`config.mk`:
```
export PLATFORM = asap7
export DESIGN_NAME = order_msg_parser
export DESIGN_NICKNAME = d
export VERILOG_FILES = /design/src/rtl/order_msg_parser.sv
export SDC_FILE = /design/constraint.sdc
export NUM_CORES = 1
export LEC_CHECK = 0
export BUFFER_PORTS_ARGS = -buffer_cell BUFx2_ASAP7_75t_R
export CAP_MARGIN = 20
export CORE_MARGIN = 2
export CORE_UTILIZATION = 30
export CORNER = BC
export DETAILED_ROUTE_END_ITERATION = 8
export GPL_ROUTABILITY_DRIVEN = 0
export PLACE_DENSITY = 0.58
export SYNTH_ARGS = -nofsm -noshare
export SYNTH_HDL_FRONTEND = slang
export SYNTH_SLANG_ARGS = --single-unit
```
`constraint.sdc`:
```
# times in ps, capacitances in fF
create_clock -name clk -period 390 [get_ports clk]
set_input_delay 0 -clock clk [delete_from_list [all_inputs] [get_ports clk]]
set_output_delay 0 -clock clk [all_outputs]
set_load 2 [all_outputs]
```
`src/rtl/order_msg_parser.sv`:
```
// Byte-stream framer/decoder for Add/Delete/Update order messages.
// Assembles big-endian frames into a single-entry parallel output register on a
// valid/ready handshake and drops malformed frames.
// Optional: define ORDER_PARSER_STATS_EN to build the msg_count/err_count counters;
// otherwise both outputs are tied to zero.
module order_msg_parser #(
  parameter int unsigned ID_W  = 32,
  parameter int unsigned PX_W  = 32,
  parameter int unsigned QTY_W = 32,
  parameter int unsigned CNT_W = 16
) (
  input  logic             clk,
  input  logic             reset,
  input  logic             in_valid,
  input  logic [7:0]       in_data,
  input  logic             in_last,
  output logic             in_ready,
  output logic             out_valid,
  input  logic             out_ready,
  output logic [7:0]       out_msg_type,
  output logic             out_side,
  output logic [ID_W-1:0]  out_order_id,
  output logic [PX_W-1:0]  out_price,
  output logic [QTY_W-1:0] out_quantity,
  output logic [CNT_W-1:0] msg_count,
  output logic [CNT_W-1:0] err_count
);

  localparam int unsigned TotW    = ID_W + PX_W + QTY_W;
  localparam int unsigned AuBytes = TotW / 8;
  localparam int unsigned DBytes  = ID_W / 8;
  localparam int unsigned BcW     = $clog2(AuBytes);

  localparam logic [7:0] TypeAdd = 8'h41;
  localparam logic [7:0] TypeDel = 8'h44;
  localparam logic [7:0] TypeUpd = 8'h55;
  localparam logic [7:0] SideBid = 8'h42;
  localparam logic [7:0] SideAsk = 8'h53;

  localparam logic [BcW-1:0] LastAu = BcW'(AuBytes - 1);
  localparam logic [BcW-1:0] LastD  = BcW'(DBytes - 1);

  typedef enum logic [1:0] {StIdle, StSide, StFields, StDiscard} state_e;

  state_e           state_q, state_d;
  logic [7:0]       type_q, type_d;
  logic             side_q, side_d;
  logic [BcW-1:0]   bcnt_q, bcnt_d;
  // Holds all field bytes but the one currently on in_data.
  logic [TotW-9:0]  field_q, field_d;
  logic [TotW-1:0]  field_full;

  logic             out_valid_q, out_valid_d;
  logic [7:0]       out_type_q, out_type_d;
  logic             out_side_q, out_side_d;
  logic [ID_W-1:0]  out_id_q, out_id_d;
  logic [PX_W-1:0]  out_px_q, out_px_d;
  logic [QTY_W-1:0] out_qty_q, out_qty_d;

  logic accept;
  logic final_byte;
  logic msg_load;
  logic frame_err;

  assign in_ready   = !out_valid_q || out_ready;
  assign accept     = in_valid && in_ready;
  assign field_full = {field_q, in_data};
  assign final_byte = (type_q == TypeDel) ? (bcnt_q == LastD) : (bcnt_q == LastAu);

  // Frame FSM next-state: decode type/side, count field bytes, flag errors.
  always_comb begin
    state_d   = state_q;
    type_d    = type_q;
    side_d    = side_q;
    bcnt_d    = bcnt_q;
    field_d   = field_q;
    msg_load  = 1'b0;
    frame_err = 1'b0;
    if (accept) begin
      unique case (state_q)
        StIdle: begin
          if (in_data == TypeAdd || in_data == TypeDel || in_data == TypeUpd) begin
            type_d  = in_data;
            state_d = StSide;
          end else begin
            frame_err = 1'b1;
            state_d   = in_last ? StIdle : StDiscard;
          end
        end
        StSide: begin
          if (in_data == SideBid || in_data == SideAsk) begin
            side_d  = (in_data == SideBid);
            bcnt_d  = '0;
            state_d = StFields;
          end else begin
            frame_err = 1'b1;
            state_d   = in_last ? StIdle : StDiscard;
          end
        end
        StFields: begin
          field_d = field_full[TotW-9:0];
          if (final_byte) begin
            if (in_last) begin
              msg_load = 1'b1;
              state_d  = StIdle;
            end else begin
              frame_err = 1'b1;
              state_d   = StDiscard;
            end
          end else if (in_last) begin
            frame_err = 1'b1;
            state_d   = StIdle;
          end else begin
            bcnt_d = bcnt_q + BcW'(1);
          end
        end
        StDiscard: begin
          if (in_last) state_d = StIdle;
        end
        default: state_d = StIdle;
      endcase
    end
  end

  // Frame FSM and field assembly registers.
  always_ff @(posedge clk) begin
    if (reset) begin
      state_q <= StIdle;
      type_q  <= '0;
      side_q  <= 1'b0;
      bcnt_q  <= '0;
      field_q <= '0;
    end else begin
      state_q <= state_d;
      type_q  <= type_d;
      side_q  <= side_d;
      bcnt_q  <= bcnt_d;
      field_q <= field_d;
    end
  end

  // Output register next-state: hold under backpressure, replace on load.
  always_comb begin
    out_valid_d = out_valid_q && !out_ready;
    out_type_d  = out_type_q;
    out_side_d  = out_side_q;
    out_id_d    = out_id_q;
    out_px_d    = out_px_q;
    out_qty_d   = out_qty_q;
    if (msg_load) begin
      out_valid_d = 1'b1;
      out_type_d  = type_q;
      out_side_d  = side_q;
      if (type_q == TypeDel) begin
        out_id_d  = field_full[ID_W-1:0];
        out_px_d  = '0;
        out_qty_d = '0;
      end else begin
        out_id_d  = field_full[TotW-1 -: ID_W];
        out_px_d  = field_full[PX_W+QTY_W-1 -: PX_W];
        out_qty_d = field_full[QTY_W-1:0];
      end
    end
  end

  // Single-entry output register.
  always_ff @(posedge clk) begin
    if (reset) begin
      out_valid_q <= 1'b0;
      out_type_q  <= '0;
      out_side_q  <= 1'b0;
      out_id_q    <= '0;
      out_px_q    <= '0;
      out_qty_q   <= '0;
    end else begin
      out_valid_q <= out_valid_d;
      out_type_q  <= out_type_d;
      out_side_q  <= out_side_d;
      out_id_q    <= out_id_d;
      out_px_q    <= out_px_d;
      out_qty_q   <= out_qty_d;
    end
  end

  assign out_valid    = out_valid_q;
  assign out_msg_type = out_type_q;
  assign out_side     = out_side_q;
  assign out_order_id = out_id_q;
  assign out_price    = out_px_q;
  assign out_quantity = out_qty_q;

`ifdef ORDER_PARSER_STATS_EN
  logic [CNT_W-1:0] msg_cnt_q, err_cnt_q;

  // Saturating message and dropped-frame counters.
  always_ff @(posedge clk) begin
    if (reset) begin
      msg_cnt_q <= '0;
      err_cnt_q <= '0;
    end else begin
      if (msg_load && (msg_cnt_q != '1)) msg_cnt_q <= msg_cnt_q + CNT_W'(1);
      if (frame_err && (err_cnt_q != '1)) err_cnt_q <= err_cnt_q + CNT_W'(1);
    end
  end

  assign msg_count = msg_cnt_q;
  assign err_count = err_cnt_q;
`else
  logic unused_stats;
  assign unused_stats = msg_load ^ frame_err;
  assign msg_count    = '0;
  assign err_count    = '0;
`endif

endmodule

```
**Word-level counts from Yosys, hierarchy flattened**

Cells that the tools add are included.

- Add/subtract/negate cells: 1
- Equality and inequality tests: 14
- Mux-type cells: 19
- Reduce and logical (&&, ||, !) cells: 14

Operator list:

| kind | count |
|---|---|
| $mux 32 | 3 |
| $eq 8x7->1 const B | 6 |
| $mux 4 | 3 |
| $mux 2 | 5 |
| $pmux 2 s4 | 1 |
| $pmux 4 s2 | 1 |
| $mux 1 | 6 |
| $ne 2x2->1 const B | 3 |
| $reduce_and 3->1 | 2 |
| $reduce_and 5->1 | 1 |
| $add 4x1->4 const B | 1 |
| $eq 2x2->1 const B | 2 |
| $eq 4x2->1 const B | 1 |
| $eq 4x4->1 const B | 1 |
| $logic_or 1x1->1 | 4 |
| $eq 2x1->1 const B | 1 |
| $logic_and 1x1->1 | 2 |
| $logic_not 1->1 | 2 |
| $logic_not 2->1 | 1 |
| $reduce_and 2->1 | 1 |
| $reduce_bool 2->1 | 1 |

- Register bits after elaboration: 209
- Input port bits: 13
- Output and inout bits: 139
- Logic and storage cells: 59

**Longest topological paths before layout**

Gate-level depths: netlist of the first run.

- Depth after elaboration: 6
- Mapped depth: 8
- Mapped depth without buffers: 6

**Worst setup path after synthesis of the first run**

OpenSTA, ideal clock, no wires.

- Kind: register to register
- From: reg out_valid_q, in the netlist out_valid
- To: reg out_px_q[25], in the netlist out_price[25]
- Setup time: 15.0 ps
- Data arrival time: 228.1 ps
- Required time: 375.0 ps
- Path slack: 146.8 ps
- Cell stages (with the launch flop): 9
- Buffers on the path: 2
- Period minus slack after synthesis: 243.2 ps
- Cell sequence: DFFHQNx1 > OAI21x1 > OR3x1 > OR5x1 > OR3x1 > BUFx3 > BUFx6f > OAI22x1 > AND2x2

- Longest elaborated chain between the ends: 4

Ends and longest elaborated chain:

| what | line | text |
|---|---|---|
| start, declared | 53 | `logic out_valid_q, out_valid_d;` |
| start signal, assigned | 176 | `out_valid_q <= out_valid_d;` |
| $logic_not 1->1 | 65 | `assign in_ready = !out_valid_q \|\| out_ready;` |
| $logic_or 1x1->1 | 65 |  |
| $logic_and 1x1->1 | 66 | `assign accept = in_valid && in_ready;` |
| $mux 1 | 79 | `if (accept) begin` |
| end signal, assigned | 180 | `out_px_q <= out_px_d;` |
| end, declared | 57 | `logic [PX_W-1:0] out_px_q, out_px_d;` |

Every way passes these cells.
A chain may end at the register's enable or synchronous reset.

**Final worst setup path of the first run**

- From: reg type_q[6]
- To: reg out_id_q[31], in the netlist out_order_id[31]

- Longest elaborated chain between the ends: 5
- Elaborated cells between the ends (all ways): 6
- Classes of those cells: eq/ne (1); mux (5)

Ends and longest elaborated chain:

| what | line | text |
|---|---|---|
| start, declared | 46 | `logic [7:0] type_q, type_d;` |
| start signal, assigned | 135 | `type_q <= type_d;` |
| $eq 8x7->1 * | 68, 154 |  |
| $mux 1 | 68 | `assign final_byte = (type_q == TypeDel) ? (bcnt_q == LastD) : (bcnt_q == LastAu);` |
| $mux 1 | 102 | `if (final_byte) begin` |
| $mux 1 | 80 | `unique case (state_q)` |
| $mux 1 | 79 |  |
| end signal, assigned | 179 | `out_id_q <= out_id_d;` |
| end, declared | 56 | `logic [ID_W-1:0] out_id_q, out_id_d;` |

Every way passes the cells marked *; elsewhere a longest branch is shown, timed or not.

==> parameters.txt, run 1 <==
Parameter                              Value

Route
  Initial drt markers    191
  DRT M2 WL    1.36 mm
  Post-Route WL    3.18 mm
  Wirelength per Cell    2.48 µm
  Post-route DRC    0
  Via count of the routed design    8,908
  M3 wire length    1.41 mm
  Detailed-routed wire length on M4    283 µm
  DRT antenna net count    0
  Per-cell via count in the routed design    6.94
  Initial DRT Pass Iterations    4

Floorplan
  Vert. Die Dim    24.9 µm
  Placeable core region    428 µm²
  I/O pin total    152
  Number of rows created at floorplan    76
  Width of the die    24.9 µm
  Overall die area    621 µm²
  Starting Density    30.7%

Run status
  Run status    complete, no violations

STA
  Fin Setup TNS    0 ps
  Post-route setup slack    82.4 ps
  Min cycle time layout    308 ps
  Setup Viol. Count Final    0
  Upper clock frequency limit    3250 MHz
  RSZ-0062 raised after global routing    no
  Worst Tran Pin Value    267 ps
  Relative slew slack    16.7%
  Hold violation total from the final report    0
  Share of the cycle needed by the critical path after routing    78.9%
  Post-Route Skew    5.48 ps
  Max-slew violations    0

GRT
  Aggregate global-route resource usage    5.98%
  Via count of the first global-routing pass    8,049
  Largest net degree at the start of global routing    101
  First-pass GRT wire length    4.76 mm
  Overall overflow remaining after global route    0

Layout
  Post-Route Utilization    34.8%
  Most frequent cells in the layout    DFFHQNx1, BUFx2, INVx1
  Number of nets in the final layout    1,133
  Antenna diode instance count    0
  Number of standard cells in the final layout excluding fillers    1,284
  Share of cells above drive strength 1    39.6%
  Area growth from synthesis to layout    13.4%
  Most frequent standard cell in the layout excluding fill and tap cells    DFFHQNx1

Synthesis
  Sequential share of the synthesized area    46.4%
  Cell variety after synth    31
  Flip-flop and latch count after synthesis    209
  Post-synthesis instance area    131 µm²
  Cells after Synth    983
  Yosys warning total    1
  Mean cell area of the mapped netlist    0.134 µm²

Hold path
  Hold Crit Depth    7
  Type of the worst min-delay path    in -> reg

Clocking
  Total number of clock tree sinks    209
  Number of instances resized during post-cts repair    0
  Clock tree from TritonCTS    done
  Number of buffers inserted during clock tree synthesis    25
  Insertion delay of the later-clocked pin in the worst-skew pair    74 ps
  Post-CTS Repair Setup Buffers    0
  Clock transition at the register clock pins on the worst setup and hold paths after CTS    12 ps
  H-tree levels    1
  Total of hold buffers inserted after clock tree synthesis    55
  CTS root buffer    BUFx4
  Maximum count of clock buffers along a single path    3

Pwr
  Net switching share of the total power    22.6%
  Power, Total    1.59 mW
  Combinational fraction of design power    6.1%
  Power density over the cells    10,700 mW/mm²
  Leakage    93.2 nW
  Sequential cell fraction of total power    53.4%
  Clock network power share    40.4%
  Net Sw Power    359 µW
  Int Power    1.23 mW
  Max VDD drop    0.00277 V

Placed design
  Dpl ws    101 ps
  Number of buffers added on ports    119
  Total instance count after detailed placement    1,189
  Final HPWL from detailed placement    2.16 mm

Worst setup path
  Setup CP Type    reg -> reg
  Required time at the endpoint of the critical path    449 ps
  Category of the worst setup path capture point    register
  Largest fanout of any net on the critical path    32
  Worst Reg-to-Reg Cells    8
  Endpoint arrival time on the critical path    366 ps
  Kind of start point of the critical path    register

Job
  Max-cap violations    0
==> synth_stat cells (all sizes together) <==
| cell type | count | area share [%] |
|---|---|---|
| OAI21 | 1 | 0.089 |
| NOR2 | 6 | 0.40 |
| OA22 | 1 | 0.11 |
| AND3 | 9 | 0.60 |
| AND4 | 4 | 0.31 |
| AO32 | 1 | 0.089 |
| AO21 | 30 | 2.0 |
| BUF | 111 | 6.4 |
| TIELO | 1 | 0.033 |
| NOR3 | 1 | 0.12 |
| OA211 | 136 | 12 |
| AOI21 | 3 | 0.27 |
| AOI211 | 34 | 4.5 |
| NAND2 | 114 | 7.6 |
| AO22 | 16 | 1.6 |
| OA21 | 3 | 0.23 |
| OAI22 | 48 | 5.3 |
| OR3 | 6 | 0.40 |
| OR2 | 3 | 0.20 |
| OR4 | 6 | 0.47 |
| AO221 | 1 | 0.11 |
| AND2 | 69 | 4.6 |
| XOR2 | 1 | 0.12 |
| OA33 | 1 | 0.11 |
| DFFHQN | 209 | 46 |
| INV | 164 | 5.5 |
| OR5 | 2 | 0.18 |
| AND5 | 2 | 0.18 |
==> state kept, by name, indices dropped and copies added (netlist names), 2 cells and up <==
name          cells
out_quantity     32
bcnt_q            4
out_order_id     32
state_q           2
out_msg_type      8
out_price        32
type_q            8
field_q          88
==> critical path: stages, from the launching register on <==
cell and delay [ps]:
DFFHQNx1 46, INVx1 8, AND4x1 15, BUFx3 29, AOI21x1 25, NOR3x2 41, BUFx6f 39, OA211x2 42
AOI211x1 11
==> stage by stage <==
step | hold WS [ps] | instance area, µm²
CTS | 0.809 | 149
detailed placement | 25.1 | 139
floorplan | 11.1 | 133
global route | 2.13 | 149
global placement | 24.8 | 139
finish | 3.58 | 149
==> logic make-up (layout without fill, tap and decap cells) <==
| group | Yosys count | count (layout) | synth area share (%) |
|---|---|---|---|
| buffers and inverters | 275 | 393 | 11.9 |
| and+or+nand+nor | 222 | 222 | 15.0 |
| xor gates and xnor gates | 1 | 1 | 0.122 |
| DFF | 209 | 209 | 46.4 |
| AOI/OAI and AO/OA | 275 | 275 | 26.5 |
| other | 1 | 32 | 0.0333 |
==> cell type report <==
cell class / count / area [µm²]
clock inverter: 1 / 0.117
sequential: 209 / 60.9
timing repair buffer: 190 / 14.3
clock buffer: 38 / 5.55
tap: 152 / 4.43
tie: 32 / 1.40
fill: 2027 / 279
inverter: 164 / 7.20
multi-input combinational: 498 / 55.0
==> worst paths after layout <==
path / startpoint / endpoint / slack, ps
hold / removal: in_data[6] / out_quantity[6] / 4
hold reg to reg: out_order_id[24] / out_order_id[24] / 40
setup / recovery: type_q[6] / out_order_id[31] / 82
setup reg to reg: type_q[6] / out_order_id[31] / 82
==> power groups by stage <==
stage	combinational [mW]	clock (mW)	sequential [mW]
2_1_floorplan	0.0793	0	0.872
3_3_place_gp	0.0821	0	0.875
3_5_place_dp	0.0823	0	0.875
4_1_cts	0.0940	0.651	0.850
5_1_grt	0.102	0.677	0.850
6_report	0.0972	0.643	0.850
==> layer usage <==
metal / track usage, % / part of all wire [%] / vias up
M1: - / - / 3489
M2: 14.6 / 43 / 4849
M7: 0 / 0 / -
M5: 1.66 / 3.9 / 0
M4: 2.07 / 8.9 / 115
M6: 0 / 0 / 0
M3: 11.0 / 44 / 455
Note: power is estimated with default switching activity, not from simulation.
==> run 2, diff against run 1 <==
==> constraint.sdc (replaced) <==
# times in ps, capacitances in fF
create_clock -name clk -period 300 [get_ports clk]
set_input_delay 0 -clock clk [delete_from_list [all_inputs] [get_ports clk]]
set_output_delay 0 -clock clk [all_outputs]
set_load 2 [all_outputs]
==> run 2 against run 1 <==
Critical path depth shrank 1. Combinational power is 28% higher. First-iteration DRC count grew 39%. Largest power group unchanged. Hold slack worse by 1.9 ps. Register-to-register slack worse by 72 ps. Die area is the same. Worst setup slack got worse by 72 ps. Clock skew is 0.11 ps lower. Non-clock buffer count grew 3. Power is 28% higher. Critical path type unchanged.
==> parameters.txt, run 2 (synthesis results as in run 1) <==
Parameter                              Value

Pwr
  Leakage    93.9 nW (+0.76%)
  Int Power    1.58 mW (+28%)
  Net Sw Power    465 µW (+30%)
  Net switching share of the total power    22.8% (+0.23 points)
  Combinational fraction of design power    6.1% (about the same)
  Sequential cell fraction of total power    54.1% (+0.7 points)
  Clock network power share    39.8% (-0.6 points)
  Power density over the cells    13,700 mW/mm² (+28%)
  Power, Total    2.04 mW (+28%)
  Max VDD drop    0.00368 V (+33%)

GRT
  Largest net degree at the start of global routing    95 (-5.9%)
  Aggregate global-route resource usage    5.99% (+0.0091 points)
  Overall overflow remaining after global route    0 (unchanged)
  Via count of the first global-routing pass    8,281 (+2.9%)
  First-pass GRT wire length    4.77 mm (+0.38%)

Worst setup path
  Required time at the endpoint of the critical path    357 ps (-92 ps)
  Slowest stage cell, crit path    OA211x2
  Critical path cell sequence    INVx1 -> AND4x1 -> AND3x1 -> NOR3x2 -> BUFx6f -> OA211x2 -> AOI211x1
  Endpoint arrival time on the critical path    347 ps (-19 ps)
  Critical path buffer and inverter count    2 (-1)
  Largest fanout of any net on the critical path    49 (+53%)
  Category of the worst setup path capture point    register
  Category of cells accounting for the largest share of critical-path delay    simple AND/OR/NAND/NOR gates
  Kind of start point of the critical path    register
  CP max stage delay    59 ps (+13 ps)
  Worst setup slack for register-to-register paths    10 ps (-72 ps)
  Setup CP Type    reg -> reg

Layout
  Share of cells above drive strength 1    39.7% (+0.11 points)
  Sequential Area    60.9 µm² (unchanged)
  Area taken by multi-input logic gates    55.0 µm² (unchanged)
  Most frequent standard cell in the layout excluding fill and tap cells    DFFHQNx1
  Antenna diode instance count    0 (unchanged)
  Final-layout fill cell count    2,053 (+1.3%)
  Most flop-heavy register    field_q
  Post-Route Utilization    34.9% (+0.075 points)
  Most frequent cells in the layout    DFFHQNx1, BUFx2, INVx1
  Flip-flop count of the largest register, all copies and words added    88 (unchanged)
  Area growth from synthesis to layout    13.6%
  Number of nets in the final layout    1,136 (+0.26%)

Clocking
  Clock tree from TritonCTS    done
  Total number of clock tree sinks    209 (unchanged)
  Insertion delay of the later-clocked pin in the worst-skew pair    73 ps (about the same)
  CTS root buffer    BUFx4
  Clock transition at the register clock pins on the worst setup and hold paths after CTS    11 ps (about the same)
  Maximum count of clock buffers along a single path    3 (unchanged)
  H-tree levels    1 (unchanged)
  Number of buffers inserted during clock tree synthesis    25 (unchanged)
  Post-CTS Repair Setup Buffers    0 (unchanged)

Floorplan
  I/O pin total    152 (unchanged)
  Starting Density    30.7% (unchanged)
  Overall die area    621 µm² (unchanged)
  Width of the die    24.9 µm (unchanged)
  Vert. Die Dim    24.9 µm (unchanged)
  Placeable core region    428 µm² (unchanged)
  Number of rows created at floorplan    76 (unchanged)

Run status
  Run status    complete, no violations

STA
  Relative slew slack    46.2% (+29 points)
  Fin Setup TNS    0 ps (unchanged)
  Worst Tran Pin Value    172 ps (-94.3 ps)
  Hold violation total from the final report    0 (unchanged)
  Worst hold margin    1.65 ps (-1.94 ps)
  Post-Route Skew    5.38 ps (-0.106 ps)
  Setup Viol. Count Final    0 (unchanged)
  Share of the cycle needed by the critical path after routing    96.6% (+18 points)
  Max-slew violations    0 (unchanged)
  RSZ-0062 raised after global routing    no
  Min cycle time layout    290 ps (-17.7 ps)
  Upper clock frequency limit    3450 MHz (+6.1%)

Route
  Wirelength per Cell    2.48 µm (about the same)
  Post-route DRC    0 (unchanged)
  DRT antenna net count    0 (unchanged)
  Initial drt markers    265 (+39%)
  Via count of the routed design    8,906 (-0.022%)
  Initial DRT Pass Iterations    4 (unchanged)
  Post-Route WL    3.18 mm (about the same)
  Per-cell via count in the routed design    6.93 (-0.18%)

Placed design
  Final HPWL from detailed placement    2.14 mm (-0.98%)
  Number of buffers added on ports    119 (unchanged)

Hold path
  Type of the worst min-delay path    in -> reg

Job
  Max-cap violations    0 (unchanged)
run 2: repair_timing:
item / CTS / global route
hold buffers: 58 / 0
resized for setup: 0 / 0
hold endpoints to repair: 76 / 0
run 2: worst paths after layout:
kind / start / endpoint / cells past startpoint
max: type_q[6] / out_order_id[25] / 7
min: reset / bcnt_q[1] / 5
max reg2reg: type_q[6] / out_order_id[25] / 7
min reg2reg: out_order_id[19] / out_order_id[19] / 1
run 2: power by group through the flow:
stage	Clock [mW]	Sequential, mW	Combinational (mW)
after floorplan	0	1.13	0.103
after global placement	0	1.14	0.106
after detailed placement	0	1.14	0.107
after CTS	0.826	1.11	0.122
after global routing	0.862	1.10	0.131
final	0.814	1.10	0.124
run 2: stage by stage:
step                      std cells  setup WS, ps  instance area (µm²)
after floorplan                1014          56.8                  133
after global placement         1190          35.4                  140
after detailed placement       1190          32.8                  140
after CTS                      1286          37.6                  149
after global routing           1286          14.9                  149
final                          1286          10.2                  149
run 2: cell type report:
class                           count  area share (%)
Clock buffer                       36            3.55
Tie cell                           32           0.938
Sequential cell                   209            40.8
Tap cell                          152            2.97
Multi-Input combinational cell    498            36.8
Clock inverter                      2           0.117
Timing Repair Buffer              193            9.94
Inverter                          164            4.83
run 2: worst min-delay path: stages:
cell    delay [ps]
BUFx2           10
BUFx2           12
BUFx2           14
INVx3           25
AND4x1          22
run 2: routing by layer:
| layer | track usage (%) | up-vias | wire (µm) |
|---|---|---|---|
| M7 | 0 | - | 0 |
| M6 | 0 | 0 | 0 |
| M5 | 1.73 | 0 | 130 |
| M4 | 1.76 | 127 | 270 |
| M3 | 11.1 | 439 | 1420 |
| M2 | 14.7 | 4846 | 1370 |
| M1 | - | 3494 | - |
==> run 3, diff against run 2 <==
--- a/config.mk
+++ b/config.mk
@@ -10,6 +10,7 @@
 export CORE_MARGIN = 2
 export CORE_UTILIZATION = 30
 export CORNER = BC
+export CTS_BUF_LIST = BUFx8_ASAP7_75t_R
 export DETAILED_ROUTE_END_ITERATION = 8
 export GPL_ROUTABILITY_DRIVEN = 0
 export PLACE_DENSITY = 0.58
==> run 3 against run 2 <==
The run now ends with hold timing unresolved. Flip-flop and latch count stayed put. Via count is 1.5% lower. Sequential power about the same. Wire length is 0.38% lower. Power up 0.22%. Die area stayed put. Clock power is 0.9% higher. Global-route usage about the same. Critical endpoint is now out_order_id[27].
==> parameters.txt, run 3 (synthesis results as in run 1) <==
Parameter                              Value

STA
  Upper clock frequency limit    3570 MHz (+3.5%)
  Post-Route Skew    4.01 ps (-1.37 ps)
  Worst hold margin    -0.479 ps (-2.13 ps)
  Setup Viol. Count Final    0 (unchanged)
  RSZ-0062 raised after global routing    no
  Min cycle time layout    280 ps (-9.84 ps)
  Share of the cycle needed by the critical path after routing    93.3% (-3.3 points)
  Max-slew violations    0 (unchanged)
  Relative slew slack    41.9% (-4.3 points)
  Hold violation total from the final report    1 (+1)
  Worst Tran Pin Value    186 ps (+13.8 ps)
  Fin Setup TNS    0 ps (unchanged)

Worst setup path
  Setup CP Type    reg -> reg
  Endpoint arrival time on the critical path    328 ps (-19 ps)
  Category of the worst setup path capture point    register
  Critical path cell sequence    INVx1 -> AND4x1 -> AND3x1 -> NOR3x2 -> BUFx6f -> OA211x2 -> AOI211x1
  Required time at the endpoint of the critical path    348 ps (-9 ps)
  Worst setup slack for register-to-register paths    20 ps (+10 ps)
  CP max stage delay    56 ps (-3 ps)
  Largest fanout of any net on the critical path    49 (unchanged)
  Slowest stage cell, crit path    OA211x2
  Kind of start point of the critical path    register
  Worst Reg-to-Reg Cells    7 (unchanged)
  Critical path buffer and inverter count    2 (unchanged)
  Worst reg2reg path endpoint    out_order_id[27]
  Category of cells accounting for the largest share of critical-path delay    simple AND/OR/NAND/NOR gates
  Worst reg2reg startpoint    type_q[6]

Hold path
  WHS Endpoint    bcnt_q[1]
  Hold Crit Depth    4 (-1)
  Beginning of the worst hold path    reset
  Type of the worst min-delay path    in -> reg

Floorplan
  Number of rows created at floorplan    76 (unchanged)
  Placeable core region    428 µm² (unchanged)
  Width of the die    24.9 µm (unchanged)
  Starting Density    30.7% (unchanged)
  I/O pin total    152 (unchanged)
  Vert. Die Dim    24.9 µm (unchanged)
  Overall die area    621 µm² (unchanged)

Route
  Post-Route WL    3.17 mm (-0.38%)
  Per-cell via count in the routed design    6.89 (-0.51%)
  DRT antenna net count    0 (unchanged)
  Via count of the routed design    8,771 (-1.5%)
  Initial drt markers    302 (+14%)
  M3 wire length    1.42 mm (about the same)
  Initial DRT Pass Iterations    4 (unchanged)
  DRT M2 WL    1.37 mm (+0.15%)
  Post-route DRC    0 (unchanged)
  Detailed-routed wire length on M4    260 µm (-3.7%)
  Wirelength per Cell    2.49 µm (+0.64%)

Clocking
  H-tree levels    1 (unchanged)
  Maximum count of clock buffers along a single path    3 (unchanged)
  Insertion delay of the later-clocked pin in the worst-skew pair    63 ps (-10 ps)
  Post-CTS Repair Setup Buffers    0 (unchanged)
  Total number of clock tree sinks    209 (unchanged)
  Number of buffers inserted during clock tree synthesis    25 (unchanged)
  CTS root buffer    BUFx8
  Clock tree from TritonCTS    done
  Clock transition at the register clock pins on the worst setup and hold paths after CTS    11 ps (about the same)

Layout
  Flip-flop count of the largest register, all copies and words added    88 (unchanged)
  Most flop-heavy register    field_q
  Share of cells above drive strength 1    38.4% (-1.2 points)
  Most frequent cells in the layout    DFFHQNx1, INVx1, BUFx2
  Final-layout fill cell count    2,049 (-0.19%)
  Most frequent standard cell in the layout excluding fill and tap cells    DFFHQNx1
  Antenna diode instance count    0 (unchanged)
  Number of standard cells in the final layout excluding fillers    1,273 (-1.0%)
  Area growth from synthesis to layout    13.0%
  Number of nets in the final layout    1,123 (-1.1%)

GRT
  Largest net degree at the start of global routing    95 (unchanged)
  First-pass GRT wire length    4.77 mm (-0.15%)
  Overall overflow remaining after global route    0 (unchanged)
  Aggregate global-route resource usage    5.98% (about the same)
  Via count of the first global-routing pass    8,201 (-0.97%)

Pwr
  Int Power    1.58 mW (+0.20%)
  Net Sw Power    467 µW (+0.29%)
  Max VDD drop    0.00371 V (+0.71%)
  Sequential cell fraction of total power    54.0% (about the same)
  Power density over the cells    13,800 mW/mm² (+0.79%)
  Net switching share of the total power    22.8% (about the same)
  Combinational fraction of design power    5.9% (-0.2 points)
  Power, Total    2.05 mW (+0.22%)
  Clock network power share    40.1% (+0.3 points)
  Leakage    93.4 nW (-0.54%)

Placed design
  Total instance count after detailed placement    1,190 (unchanged)
  Final HPWL from detailed placement    2.14 mm (unchanged)
  Number of buffers added on ports    119 (unchanged)

Run status
  Run status    finished with violations
  Violated checks    hold timing

Job
  Max-cap violations    0 (unchanged)
## run 3: changes by cell type in the layout (fill, tap and decap cells not counted), moves of 3 or more
cell    previous run  this run
BUFx8             22        29
BUFx4              3         0
BUFx4f             4         0
BUFx2            183       164
INVx1            163       169
## run 3: layout make-up
type                            instances  area [µm²]  area share, %
Sequential cell                       209        60.9           41.1
Tap cell                              152        4.43           2.99
Timing Repair Buffer                  180        13.9           9.35
Multi-Input combinational cell        498        55.0           37.0
Inverter                              164        7.20           4.85
Clock buffer                           29        5.07           3.42
Clock inverter                          9       0.496          0.334
Tie cell                               32        1.40          0.943
## run 3: metal layers
metal  vias up  share of wire, %  track usage, %
M7           -                 0               0
M6           0                 0               0
M5           0               3.9            1.71
M4         115               8.2            1.75
M3         404                45            11.2
M2        4784                43            14.6
M1        3468                 -               -
## run 3: how the worst max path moves through the flow
stage                        to  slack, ps  cells past startpoint  startpoint
6_report       out_order_id[27]         20                      7   type_q[6]
5_1_grt        out_order_id[23]         15                      7   type_q[6]
4_1_cts            out_price[6]         37                      7   out_valid
3_5_place_dp       out_price[6]         33                      7   out_valid
3_3_place_gp      out_price[16]         35                      7   out_valid
2_1_floorplan     out_price[25]         57                      8   out_valid
## run 3: power groups by stage
stage               Clock (mW)  Sequential (mW)  Combinational, mW
floorplan                    0             1.13              0.103
global placement             0             1.14              0.106
detailed placement           0             1.14              0.107
CTS                      0.832             1.11              0.119
global route             0.867             1.11              0.128
finish                   0.821             1.11              0.121
## run 3: stage by stage
| stage | instance area, µm² | setup WS, ps | utilization [%] |
|---|---|---|---|
| 3_5_place_dp | 140 | 32.8 | 32.6 |
| 3_3_place_gp | 140 | 35.4 | 32.6 |
| 4_1_cts | 148 | 36.7 | 34.7 |
| 5_1_grt | 148 | 14.9 | 34.7 |
| 6_report | 148 | 20.0 | 34.7 |
| 2_1_floorplan | 133 | 56.8 | - |
## run 3: worst reg2reg max path, stage by stage, from the launching register on
cell      delay (ps)
DFFHQNx1          45
INVx1             10
AND4x1            38
AND3x1            32
NOR3x2            17
BUFx6f            22
OA211x2           92
AOI211x1          11
## run 3: what timing repair did
item | in CTS | in global routing
resized for setup | 0 | 0
setup endpoints to repair | 0 | 0
hold buffers | 45 | 0
hold endpoints to repair | 63 | 0
